==> src/rtl/dmx_pkg.sv <==
// Shared DMX512 definitions: transmitter line states and slot framing constants.
package dmx_pkg;

    localparam int unsigned BITS_PER_SLOT = 11;
    localparam int unsigned STOP_BITS     = 2;
    localparam int unsigned DATA_BITS     = BITS_PER_SLOT - 1 - STOP_BITS;
    localparam logic [7:0]  START_CODE    = 8'h00;

    typedef enum logic [2:0] {
        IDLE,
        BREAK,
        MAB,
        START,
        DATA,
        STOP
    } dmx_state_e;

endpackage

==> src/rtl/dmx_baud_tick.sv <==
// Free-running bit-time divider: counts 0..CLKS_PER_BIT-1 and flags the wrap cycle.
module dmx_baud_tick #(
    parameter int unsigned CLKS_PER_BIT = 108
) (
    input  logic clk,
    input  logic reset,
    output logic tick_c
);

    localparam int unsigned CNT_W = (CLKS_PER_BIT > 1) ? $clog2(CLKS_PER_BIT) : 1;

    logic [CNT_W-1:0] count;

    always_ff @(posedge clk) begin
        if (reset || tick_c) begin
            count <= '0;
        end else begin
            count <= count + CNT_W'(1);
        end
    end

    assign tick_c = (count == CNT_W'(CLKS_PER_BIT - 1));

endmodule

==> src/rtl/dmx_frame_tx.sv <==
// DMX512 frame transmitter: break, MAB, start code and NUM_SLOTS 8N2 slots fetched on demand.
// Optional frame counter output enabled by defining DMX_FRAME_CNT_EN.
module dmx_frame_tx
    import dmx_pkg::*;
#(
    parameter int unsigned CLKS_PER_BIT = 108,
    parameter int unsigned NUM_SLOTS    = 512,
    parameter int unsigned BREAK_BITS   = 25,
    parameter int unsigned MAB_BITS     = 2,
    parameter int unsigned DATA_LATENCY = 2
) (
    input  logic        clk,
    input  logic        reset,
    input  logic        enable,
    output logic [8:0]  request_addr,
    output logic        request_pulse,
    input  logic [7:0]  data_in,
    output logic        dmx_out,
    output logic        frame_start,
    output logic        busy
`ifdef DMX_FRAME_CNT_EN
    ,
    output logic [15:0] frame_count
`endif
);

    localparam int unsigned MAX_BITS = (BREAK_BITS > MAB_BITS)
                                     ? ((BREAK_BITS > DATA_BITS) ? BREAK_BITS : DATA_BITS)
                                     : ((MAB_BITS > DATA_BITS) ? MAB_BITS : DATA_BITS);
    localparam int unsigned BIT_W    = $clog2(MAX_BITS + 1);
    localparam int unsigned SLOT_W   = $clog2(NUM_SLOTS + 1);
    localparam int unsigned MARK_W   = $clog2(CLKS_PER_BIT + 1);

    dmx_state_e        state, state_d;
    logic [BIT_W-1:0]  bit_cnt, bit_cnt_d;
    logic [SLOT_W-1:0] slot_idx, slot_d;
    logic [7:0]        shreg, shreg_d;
    logic [MARK_W-1:0] mark_cnt;
    logic [8:0]        addr_d;
    logic              pulse_d, dmx_d, frame_start_d, busy_d;
    logic              tick_c, capture_c, mark_done_c;

    dmx_baud_tick #(
        .CLKS_PER_BIT(CLKS_PER_BIT)
    ) u_baud (
        .clk   (clk),
        .reset (reset),
        .tick_c(tick_c)
    );

    // Delay the request strobe so the slot value is sampled exactly DATA_LATENCY cycles later.
    generate
        if (DATA_LATENCY == 0) begin : g_lat0
            assign capture_c = request_pulse;
        end else begin : g_latn
            logic [DATA_LATENCY-1:0] lat_pipe;
            always_ff @(posedge clk) begin
                if (reset) begin
                    lat_pipe <= '0;
                end else begin
                    lat_pipe <= (lat_pipe << 1) | DATA_LATENCY'(request_pulse);
                end
            end
            assign capture_c = lat_pipe[DATA_LATENCY-1];
        end
    endgenerate

    // IDLE mark timer: a break may only follow at least one full bit of mark.
    always_ff @(posedge clk) begin
        if (reset || (state != IDLE)) begin
            mark_cnt <= '0;
        end else if (mark_cnt != MARK_W'(CLKS_PER_BIT)) begin
            mark_cnt <= mark_cnt + MARK_W'(1);
        end
    end

    assign mark_done_c = (mark_cnt >= MARK_W'(CLKS_PER_BIT - 1));

    always_ff @(posedge clk) begin
        if (reset) begin
            state         <= IDLE;
            bit_cnt       <= '0;
            slot_idx      <= '0;
            shreg         <= '0;
            dmx_out       <= 1'b1;
            request_pulse <= 1'b0;
            request_addr  <= '0;
            frame_start   <= 1'b0;
            busy          <= 1'b0;
        end else begin
            state         <= state_d;
            bit_cnt       <= bit_cnt_d;
            slot_idx      <= slot_d;
            shreg         <= shreg_d;
            dmx_out       <= dmx_d;
            request_pulse <= pulse_d;
            request_addr  <= addr_d;
            frame_start   <= frame_start_d;
            busy          <= busy_d;
        end
    end

    // Next state and next registered outputs; all transitions land on a divider wrap.
    always_comb begin
        state_d   = state;
        bit_cnt_d = bit_cnt;
        slot_d    = slot_idx;
        shreg_d   = shreg;
        pulse_d   = 1'b0;
        addr_d    = request_addr;

        if (capture_c) begin
            shreg_d = data_in;
        end

        if (tick_c) begin
            bit_cnt_d = bit_cnt + BIT_W'(1);
            case (state)
                IDLE: begin
                    bit_cnt_d = '0;
                    if (enable && mark_done_c) begin
                        state_d = BREAK;
                    end
                end
                BREAK: begin
                    if (bit_cnt == BIT_W'(BREAK_BITS - 1)) begin
                        state_d   = MAB;
                        bit_cnt_d = '0;
                    end
                end
                MAB: begin
                    if (bit_cnt == BIT_W'(MAB_BITS - 1)) begin
                        state_d   = START;
                        bit_cnt_d = '0;
                        slot_d    = '0;
                        shreg_d   = START_CODE;
                    end
                end
                START: begin
                    state_d   = DATA;
                    bit_cnt_d = '0;
                end
                DATA: begin
                    shreg_d = shreg_d >> 1;
                    if (bit_cnt == BIT_W'(DATA_BITS - 1)) begin
                        state_d   = STOP;
                        bit_cnt_d = '0;
                    end
                end
                STOP: begin
                    if (bit_cnt == BIT_W'(STOP_BITS - 1)) begin
                        bit_cnt_d = '0;
                        if (slot_idx == SLOT_W'(NUM_SLOTS)) begin
                            state_d = IDLE;
                        end else begin
                            state_d = START;
                            slot_d  = slot_idx + SLOT_W'(1);
                            pulse_d = 1'b1;
                            addr_d  = 9'(slot_idx);
                        end
                    end
                end
                default: begin
                    state_d   = IDLE;
                    bit_cnt_d = '0;
                end
            endcase
        end

        frame_start_d = (state == IDLE) && (state_d == BREAK);
        busy_d        = (state_d != IDLE);

        case (state_d)
            BREAK, START: dmx_d = 1'b0;
            DATA:         dmx_d = shreg_d[0];
            default:      dmx_d = 1'b1;
        endcase
    end

`ifdef DMX_FRAME_CNT_EN
    always_ff @(posedge clk) begin
        if (reset) begin
            frame_count <= '0;
        end else if (frame_start) begin
            frame_count <= frame_count + 16'd1;
        end
    end
`endif

endmodule

==> config.mk <==
export PLATFORM = ihp-sg13g2
export DESIGN_NAME = dmx_frame_tx
export DESIGN_NICKNAME = d
export VERILOG_FILES = /design/src/rtl/dmx_pkg.sv /design/src/rtl/dmx_baud_tick.sv /design/src/rtl/dmx_frame_tx.sv
export SDC_FILE = /design/constraint.sdc
export NUM_CORES = 1
export LEC_CHECK = 0
export BUFFER_PORTS_ARGS = -buffer_cell sg13g2_buf_4
export CELL_PAD_IN_SITES_DETAIL_PLACEMENT = 1
export CELL_PAD_IN_SITES_GLOBAL_PLACEMENT = 1
export CORE_UTILIZATION = 35
export DETAILED_ROUTE_END_ITERATION = 10
export GPL_ROUTABILITY_DRIVEN = 0
export PLACE_DENSITY = 0.62
export SETUP_SLACK_MARGIN = 0.1
export SLEW_MARGIN = 20
export SYNTH_ARGS = -nofsm -noshare
export SYNTH_HDL_FRONTEND = slang
export SYNTH_SLANG_ARGS = --single-unit
==> constraint.sdc <==
create_clock -name clk -period 1.5 [get_ports clk]
set_input_delay 0.225 -clock clk [delete_from_list [all_inputs] [get_ports clk]]
set_output_delay 0.225 -clock clk [all_outputs]
set_load 0.005 [all_outputs]
== Word-level counts from Yosys, hierarchy flattened ==
Cells that the tools add are included.

* Logic and storage cells: 74
* Output and inout port bits: 13
* Input port bits: 11
* Flip-flop bits (word level): 55

* Add/sub/neg operators: 4
* Muxes and demuxes: 22
* Reduce and logical (&&, ||, !) cells: 13
* Bitwise logic cells: 5
* Order comparisons: 1
* Equality and inequality tests: 17

{| class="wikitable"
|+ Operators with widths
! operator !! number
|-
| two-way mux 10 bit || 3
|-
| two-way mux 8 bit || 3
|-
| case mux 10 bit (2 select lines) || 1
|-
| two-way mux 3 bit || 6
|-
| case mux 3 bit (6 select lines) || 1
|-
| case mux 8 bit (2 select lines) || 1
|-
| two-way mux 5 bit || 3
|-
| case mux 5 bit (3 select lines) || 1
|-
| adder 7 x 1 -> 7 bit (second input constant) || 2
|-
| adder 10 x 1 -> 10 bit (second input constant) || 1
|-
| == test 10 bit (second input constant) || 1
|-
| == test 3 x 2 -> 1 bit (second input constant) || 3
|-
| == test 3 bit (second input constant) || 3
|-
| == test 7 bit (second input constant) || 1
|-
| greater-or-equal comparator 7 bit (second input constant) || 1
|-
| inequality test 7 bit (second input constant) || 1
|-
| == test 3 x 1 -> 1 bit (second input constant) || 2
|-
| inequality test 2 bit (second input constant) || 3
|-
| nonzero test 3 bit || 2
|-
| adder 5 x 1 -> 5 bit (second input constant) || 1
|-
| == test 5 x 1 -> 1 bit (second input constant) || 1
|-
| == test 5 x 3 -> 1 bit (second input constant) || 1
|-
| == test 5 bit (second input constant) || 1
|-
| AND reduction 5 bit || 1
|-
| other kinds (12) || 18
|}

== Logic depth before layout (Yosys ltp) ==
Gate-level depths: netlist (run 1).

* Depth after elaboration: 8
* Gate-level depth with buffers: 8
* Mapped depth without buffers: 6

== Hierarchy ==
A second synthesis (run 1) with hierarchy kept.

* Cells, all modules: 315
* Area, all modules: 5236.1 µm²

{| class="wikitable"
|+ By module, submodules not included
! module !! area each (µm²) !! instances !! cells an instance !! sequential area each (µm²)
|-
| dmx_frame_tx || 4602.9 || 1 || 277 || 2351.5
|-
| dmx_baud_tick || 633.2 || 1 || 38 || 342.9
|}

== Worst setup path after synthesis (run 1) ==
No wires, ideal clock.

* Kind: register to register
* From: reg u_baud.count[0]
* To: reg dmx_out
* Setup slack: 0.344 ns
* Data arrival time: 1.026 ns
* Cell stages (with the launch flop): 7
* Clock period less this slack: 1.156 ns
* Path through: dfrbpq_1 > nand2_1 > or3_2 > nor2_1 > mux2_1 > nor4_1 > a22oi_1

* Longest elaborated chain between the ends: 5

{| class="wikitable"
|+ RTL lines
! what !! RTL line !! text
|-
| from (decl) || dmx_baud_tick.sv:12 || <nowiki>logic [CNT_W-1:0] count;</nowiki>
|-
| from (signal assigned) || dmx_baud_tick.sv:18 || <nowiki>count <= count + CNT_W'(1);</nowiki>
|-
| == test 7 bit (*) || dmx_baud_tick.sv:22 || <nowiki>assign tick_c = (count == CNT_W'(CLKS_PER_BIT - 1));</nowiki>
|-
| two-way mux 3 bit || dmx_frame_tx.sv:116 || <nowiki>if (tick_c) begin</nowiki>
|-
| == test 3 x 1 -> 1 bit / == test 3 x 2 -> 1 bit (equally long branches) || dmx_frame_tx.sv:173 || <nowiki>case (state_d)</nowiki>
|-
| OR reduction 2 bit || dmx_frame_tx.sv:173 ||
|-
| case mux 1 bit (2 select lines) (*) || dmx_frame_tx.sv:173 ||
|-
| to (signal assigned) || dmx_frame_tx.sv:95 || <nowiki>dmx_out <= dmx_d;</nowiki>
|-
| to (decl) || dmx_frame_tx.sv:18 || <nowiki>output logic dmx_out,</nowiki>
|}

Every way passes the cells marked *; elsewhere a longest branch is shown, timed or not.
A chain may end at the register's enable or synchronous reset.

== Final worst setup path (run 1) ==
* From: reg bit_cnt[2]
* To: reg slot_idx[6]

* Longest elaborated chain between the ends: 3

{| class="wikitable"
|+ RTL lines
! what !! RTL line !! text
|-
| from (decl) || dmx_frame_tx.sv:35 || <nowiki>logic [BIT_W-1:0] bit_cnt, bit_cnt_d;</nowiki>
|-
| from (signal assigned) || dmx_frame_tx.sv:92 || <nowiki>bit_cnt <= bit_cnt_d;</nowiki>
|-
| == test 5 x 1 -> 1 bit (*) || dmx_frame_tx.sv:132, dmx_frame_tx.sv:151 ||
|-
| inequality test 2 bit (no line) || - ||
|-
| AND reduction 5 bit (no line) (*) || - ||
|-
| to (signal assigned) || dmx_frame_tx.sv:93 || <nowiki>slot_idx <= slot_d;</nowiki>
|-
| to (decl) || dmx_frame_tx.sv:36 || <nowiki>logic [SLOT_W-1:0] slot_idx, slot_d;</nowiki>
|}

Marked as above.

==> results of run 1 <==
-- repair_timing --
item                       4_1_cts  5_1_grt
setup endpoints to repair        3       28
setup buffers                    0        9
gates resized for setup          1       13
pin swaps                        0        8
-- area by class of cell --
class / count / share of cell area (%)
clock buffer: 9 / 2.08
clock inverter: 1 / 0.0866
inverter: 13 / 1.13
multi-input combinational: 239 / 37.7
sequential: 55 / 42.9
tie: 55 / 6.35
timing repair buffer: 58 / 9.75
-- stage by stage --
stage	setup slack, ns	hold WS [ns]	cells
2_1_floorplan	0.344	0.246	375
3_3_place_gp	0.139	0.269	411
3_5_place_dp	0.105	0.274	411
4_1_cts	0.106	0.256	421
5_1_grt	0.0807	0.248	430
6_report	0.180	0.263	430
-- synthesized netlist by cell type --
cell type / instances
sg13g2_tiehi: 1
sg13g2_mux2_1: 4
sg13g2_and2_1: 10
sg13g2_or2_1: 2
sg13g2_nor4_1: 5
sg13g2_or3_1: 2
sg13g2_buf_4: 2
sg13g2_xor2_1: 13
sg13g2_nor2b_1: 10
sg13g2_a21oi_1: 26
sg13g2_nand2_2: 1
sg13g2_nand2b_1: 8
sg13g2_nand2_1: 42
sg13g2_a221oi_1: 1
sg13g2_and3_1: 6
sg13g2_and4_1: 1
sg13g2_buf_8: 4
sg13g2_buf_1: 3
sg13g2_inv_1: 13
sg13g2_nor3_1: 4
sg13g2_nand3_1: 10
sg13g2_a21o_1: 4
sg13g2_nor2_2: 3
sg13g2_o21ai_1: 8
sg13g2_nor2_1: 42
sg13g2_or3_2: 2
sg13g2_nor3_2: 2
sg13g2_buf_2: 4
sg13g2_a22oi_1: 7
sg13g2_dfrbpq_1: 55
sg13g2_nand3b_1: 1
sg13g2_xnor2_1: 12
sg13g2_nand4_1: 12
sg13g2_a21oi_2: 1
-- routing by layer --
layer,vias to the layer above,global-route usage [%],share of wire [%]
Metal1,1285,-,-
Metal2,1012,13.0,53
Metal3,15,8.87,47
Metal4,0,0,0.80
Metal5,-,0,0
-- worst max path at each step --
stage / end / slack [ns] / cells past startpoint
2_1_floorplan: dmx_out$_SDFF_PP1_ / 0.34 / 6
3_3_place_gp: slot_idx[6]$_SDFFE_PP0P_ / 0.14 / 6
3_5_place_dp: slot_idx[8]$_SDFFE_PP0P_ / 0.11 / 7
4_1_cts: slot_idx[6]$_SDFFE_PP0P_ / 0.11 / 6
5_1_grt: slot_idx[6]$_SDFFE_PP0P_ / 0.08 / 7
6_report: slot_idx[6]$_SDFFE_PP0P_ / 0.18 / 7
-- power by group --
part           switching (W)  total (W)  internal (W)
logic               0.000101   0.000185     0.0000836
clock network       0.000323   0.000547      0.000224
registers          0.0000200    0.00205       0.00203
-- worst max-delay path, delay by kind of cell, from the launching register on --
family | cells | cell delay, ns
buffers and inverters | 1 | 0.13
and+or+nand+nor | 5 | 0.73
DFF | 1 | 0.23
xor gates and xnor gates | 1 | 0.12
-- cells by family (layout without fill, tap and decap cells) --
kind of cell	after synthesis	after routing	share of synthesized area, %
and+or+nand+nor	163	163	27.0
DFF	55	55	51.0
AOI/OAI and AO/OA	47	47	8.79
buffers and inverters	26	81	4.78
xor gates and xnor gates	25	25	6.87
muxes	4	4	1.37
other	1	55	0.137
-- flip-flops by register name, summed over array words and instances, names as in the netlist --
name,flops
bit_cnt,5
busy,1
dmx_out,1
frame_start,1
g_latn.lat_pipe,2
mark_cnt,7
request_addr,9
request_pulse,1
shreg,8
slot_idx,10
state,3
u_baud.count,7
==> run summary, run 1 <==
The worst hold path cell count came out at 4. The final critical path time including I/O delays and setup is 1.32 ns. For this run, the number of Yosys warnings is 1. For this design the static power due to leakage is 512 nW. For this design the ratio of total power to cell area is 442 nW/um2. The cell that appears most often on the critical path is sg13g2_nand3_1. The layout has 1,069 filler cells. In this run the biggest area consumer among cell types represents 51.0% of the synthesized area. The period utilization is 88.0%. Global routing consumed, over all layers together, 5.35% of the routing resources.

For the final routed database, the setup TNS stands at 0 ns. The tightest min-delay check is of the input port to register type. Sorting the synthesized cells by area gives the leading types as sg13g2_dfrbpq_1, sg13g2_nand2_1, sg13g2_nor2_1. The register area share after synthesis came out at 51.0%. sg13g2_dfrbpq_1 takes more of the synthesized area than any other cell. The final core utilization is 42.5%. The number of port buffers is 23.

The commonest non-fill, non-tap cell in the layout is sg13g2_tiehi. The worst setup slack for register-to-register paths came out at 0.18 ns. In this run the standard cell core region covers 14,800 um2. The pin count of the biggest net entering global routing is 9. The startpoint identified for the worst hold timing path is data_in[7]. The number of hold-repair buffers added at the cts stage is 0.

The H-tree depth is 3. The worst register-to-register path begins at bit_cnt[2]$_SDFFE_PP0P_. The number of vias per cell came out at 5.38. The via count of the first global-routing pass is 2,528. The number of endpoints with negative hold slack in the final report is 0.

The count of clock tree sinks came out at 55. The final max-slew violation count came out at 0. Compared with the post-synthesis result, the final layout area differs by 19.1%. The final-stage net count is 442. In this design, the stage delay of the slowest critical-path cell is 0.23 ns. STA classifies the critical path endpoint as a register. Leaving out fill and tap cells, the most frequent cells in the layout are sg13g2_tiehi, sg13g2_dfrbpq_1, sg13g2_nor2_1, sg13g2_nand2_1, sg13g2_buf_4.

The total iterations of the first detailed-routing run is 4. For the worst setup path, the data required time is 1.62 ns. The worst vdd rail ir drop is 6.55 mV. For the final database, setup skew stands at 0.00829 ns.

The max-fanout violation count came to 0. The total of endpoints with negative setup slack in the final report came out at 0. The depth of the worst register-to-register path is 7. The final total power is 0.00278 W.

The antenna violation net count after detailed routing came out at 0. The synthesized instance count is 321. The worst hold path terminates at shreg[7]$_SDFF_PP0_. Summed over all nets, wire length on Metal3 after detailed routing comes to 4260 um. The area taken by flip-flops and latches came out at 2700 um2. The area of the multi-input gates is 2370 um2. The slowest stage of the critical path is the sg13g2_dfrbpq_1 cell. The wire length per cell after detailed routing came out at 21.3 um.

The final wirelength is 9150 um. The die height is 158 um. The number of flip-flops and latches in the synthesized netlist came out at 55. The post-place instance area is 6020 um2. The routed design uses 73 um of Metal4 wire. The ratio of cells with drive above 1 in the final layout came out at 13.5%. The data arrival time of the critical path is 1.44 ns.

The maximum clock path buffer count is 2. The total I/O pin count is 24. The maximum fanout along the worst path is 5. Summed over all layers, the global routing overflow is 0. The distinct cell type count after synthesis is 34. The post-DP HPWL is 7170 um. The endpoint of the lowest-slack register-to-register path is slot_idx[6]$_SDFFE_PP0P_.

The number of rows created at floorplan is 32. The achievable clock frequency is 758 MHz. The detailed-route via count came out at 2,312.

The signal on the critical path passes through nor2_2 > nand3_1 > buf_1 > nor4_2 > nand3_1 > xor2_1 > nor2_1. The full die area is 24,900 um2. Setup repair after global routing left no endpoint under its margin. The CTS clock-pin slew for the worst setup and hold paths came out at 0.05 ns.

After routing the design area is 6290 um2. The cell sitting at the root of the clock tree is a sg13g2_buf_4. The number of well taps came out at 0. The number of antenna violations at the first check in global routing is 0. The number of antenna diodes in the final layout is 0.

The run finished with clean final reports. The netlist area before placement is 5280 um2. The most critical setup path has its startpoint at bit_cnt[2]$_SDFFE_PP0P_. Clock tree synthesis inserted a total of 9 buffers. The initial detailed-routing violation count came out at 79. The count of maximum capacitance violations came out at 0. The clock reaches the later pin of the worst-skew pair after 0.24 ns.

The detailed-routing wirelength on Metal2 is 4820 um. The worst setup path is of the register to register kind. At the pin with the least slew margin, the transition time is 0.237 ns. The relative max-transition margin is 90.5%. The CTS tree is built. The average size of a mapped cell came out at 16.5 um2. STA classifies the critical path startpoint as a register.

The initial utilization of the core area, before any placement, comes to 35.7%. In this run the horizontal extent of the chip is 158 um. The wire length of the first global-routing pass is 15,300 um.

In the routed design, unresolved DRC markers number 0.
(Power assumes the default switching activity.)
==> run 2: changes to the inputs <==
--- a/config.mk
+++ b/config.mk
@@ -5,6 +5,7 @@
 export SDC_FILE = /design/constraint.sdc
 export NUM_CORES = 1
 export LEC_CHECK = 0
+export ABC_CLOCK_PERIOD_IN_PS = 1500
 export BUFFER_PORTS_ARGS = -buffer_cell sg13g2_buf_4
 export CELL_PAD_IN_SITES_DETAIL_PLACEMENT = 1
 export CELL_PAD_IN_SITES_GLOBAL_PLACEMENT = 1
==> constraint.sdc (replaced) <==
create_clock -name clk -period 1.5 [get_ports clk]
set_input_delay 0.15 -clock clk [delete_from_list [all_inputs] [get_ports clk]]
set_output_delay 0.15 -clock clk [all_outputs]
set_load 0.005 [all_outputs]
==> run 2 against run 1 <==
Compared with the run above: worst hold slack lost 0.19 ns; largest power group unchanged; design area unchanged; fmax down 0.18%; critical endpoint is now dmx_out$_SDFF_PP1_.
==> run summary, run 2 (synthesis gave the netlist of run 1 again) <==
The number of antenna violations at the first check in global routing is 0 (unchanged). The final max-slew violation count is 0 (unchanged). The root buffer cell is sg13g2_buf_4 (unchanged).

The initial detailed-routing violation count was 69 (was 79). The final worst setup slack is 0.178 ns (was 0.180 ns). The wire length of the first global-routing pass was 15,300 um (about the same).

The number of rows created at floorplan came out at 32 (unchanged). The number of buffers added by the clock tree synthesis step came to 9 (unchanged). Result of the run: finished clean (unchanged). Most frequent cells in the layout: sg13g2_tiehi, sg13g2_dfrbpq_1, sg13g2_nor2_1 (was sg13g2_tiehi, sg13g2_dfrbpq_1, sg13g2_nor2_1, sg13g2_nand2_1, sg13g2_buf_4). The required time of the worst setup path came out at 1.62 ns (about the same).

The final-layout setup total negative slack came to 0 ns (unchanged). Largest registers: slot_idx: 10 flops, request_addr: 9 flops, shreg: 8 flops (unchanged). Setup repair after global routing missed its margin: yes (was no). The pin count of the biggest net entering global routing came out at 9 (unchanged). The CTS clock-pin slew for the worst setup and hold paths came out at 0.05 ns (about the same). The kind of path behind the tightest hold check was input port to register (unchanged). The number of well taps is 0 (unchanged). The maximum clock path buffer count is 2 (unchanged).

The standard cell with the maximum stage delay on the critical path is sg13g2_or3_2 (was sg13g2_dfrbpq_1). The post-DP HPWL came to 7270 um (was 7170 um). The antenna violation net count after detailed routing is 0 (unchanged).

The achievable clock frequency came to 756 MHz (was 758 MHz). The count of clock tree sinks is 55 (unchanged). The most flop-heavy register is slot_idx (unchanged). The final wirelength is 9250 um (was 9150 um). The initial standard-cell utilization of the core came out at 35.7% (unchanged). The post-placement worst setup slack came out at 0.0950 ns (was 0.105 ns).

The total of endpoints with negative setup slack in the final report came out at 0 (unchanged). The cell family contributing the most delay on the critical path is simple AND/OR/NAND/NOR gates (unchanged). The die height is 158 um (unchanged). The full die area is 24,900 um2 (unchanged).

The worst vdd rail ir drop is 15.3 mV (was 6.55 mV). The period utilization came out at 88.1% (was 88.0%). The final total power came to 0.00276 W (was 0.00278 W). The leakage power summed over all cells is 518 nW (was 512 nW). The width of the die is 158 um (unchanged). The flip-flop count of the largest register after layout is 10 (unchanged). The final core utilization is 42.5% (unchanged).

The layout filler cell count came out at 1,052 (was 1,069). The relative max-transition margin came out at 89.6% (was 90.5%). The total grt overflow was 0 (unchanged). The core outline area is 14,800 um2 (unchanged).

The detailed-route via count came to 2,295 (was 2,312). The count of antenna diodes in the layout is 0 (unchanged). The via count of the first global-routing pass came to 2,516 (was 2,528).

The total iterations of the first detailed-routing run was 4 (unchanged). The total I/O pin count came out at 24 (unchanged). The global-route usage over all layers came out at 5.39% (was 5.35%).

The number of endpoints with negative hold slack in the final report is 0 (unchanged). The max-fanout violation count came out at 0 (unchanged). The H-tree depth is 3 (unchanged). The slew at the pin closest to its max-slew limit came out at 0.260 ns (was 0.237 ns).

The count of maximum capacitance violations is 0 (unchanged). The number of port buffers came to 23 (unchanged). The source-to-sink clock delay at the later pin of the worst-skew pair came to 0.24 ns (about the same).

The maximum fanout along the worst path came out at 5 (unchanged). The commonest non-fill, non-tap cell in the layout is sg13g2_tiehi (unchanged). The capturing element type of the critical path is a register (unchanged). Cells along the critical path: nand3b_1 > or3_2 > buf_1 > nor2_1 > mux2_1 > nor4_2 > a22oi_1 (was nor2_2 > nand3_1 > buf_1 > nor4_2 > nand3_1 > xor2_1 > nor2_1). The critical path class was register to register (unchanged). The setup clock skew after layout came out at 0.00336 ns (was 0.00829 ns). The number of hold-repair buffers added at the cts stage came out at 0 (unchanged). The post-route DRC violation count is 0 (unchanged). The type of element launching the critical path was a register (unchanged).

The worst stage delay on the critical path came out at 0.25 ns (was 0.23 ns). The final-stage net count came to 439 (was 442). The number of vias per cell was 5.37 (was 5.38). The layout-stage area growth over the synthesis result was 19.1% (unchanged). The power density of the placed cells is 439 nW/um2 (was 442 nW/um2). The final critical path time including I/O delays and setup was 1.32 ns (about the same). The wire length per cell after detailed routing was 21.7 um (was 21.3 um).

The buffer and inverter count on the worst path is 1 (unchanged). The CTS tree is built (unchanged). The ratio of cells with drive above 1 in the final layout is 14.1% (was 13.5%). The data arrival time of the critical path came out at 1.44 ns (about the same).
[run 2: final timing paths]
check / startpoint / to / slack, ns / cells after the start
max: u_baud.count[4]$_SDFF_PP0_ / dmx_out$_SDFF_PP1_ / 0.18 / 7
min: reset / busy$_SDFF_PP0_ / 0.07 / 2
max reg2reg: u_baud.count[4]$_SDFF_PP0_ / dmx_out$_SDFF_PP1_ / 0.18 / 7
min reg2reg: g_latn.lat_pipe[0]$_SDFF_PP0_ / g_latn.lat_pipe[1]$_SDFF_PP0_ / 0.28 / 1
[run 2: routing by layer]
metal	wire length (um)	share of wire (%)	vias up	track usage, %
Metal2	4880	53	1008	13.0
Metal1	-	-	1279	-
Metal3	4330	47	8	8.97
Metal5	0	0	-	0
Metal4	39	0.42	0	0
[run 2: layout make-up]
class | instances | area [um2] | share of cell area, %
Sequential cell | 55 | 2700 | 42.9
Multi-Input combinational cell | 239 | 2380 | 37.8
Timing Repair Buffer | 55 | 608 | 9.67
Tie cell | 55 | 399 | 6.35
Clock buffer | 9 | 131 | 2.08
Inverter | 13 | 70.8 | 1.13
Clock inverter | 1 | 5.44 | 0.0866
[run 2: per-stage QoR]
step           instance area [um2]  instances  hold slack (ns)
2_1_floorplan                 5670        375            0.246
3_3_place_gp                  6020        411            0.269
3_5_place_dp                  6020        411            0.274
4_1_cts                       6160        421           0.0632
5_1_grt                       6290        427           0.0504
6_report                      6290        427           0.0722
[run 2: timing repair]
item                       CTS  global route
resized for setup            1            15
setup endpoints to repair    3            25
setup buffers                0             6
pin swaps                    0             6
[run 2: power by group]
group	switching, W	internal (W)
Combinational	0.0000990	0.0000829
Sequential	0.0000206	0.00203
Clock	0.000305	0.000223
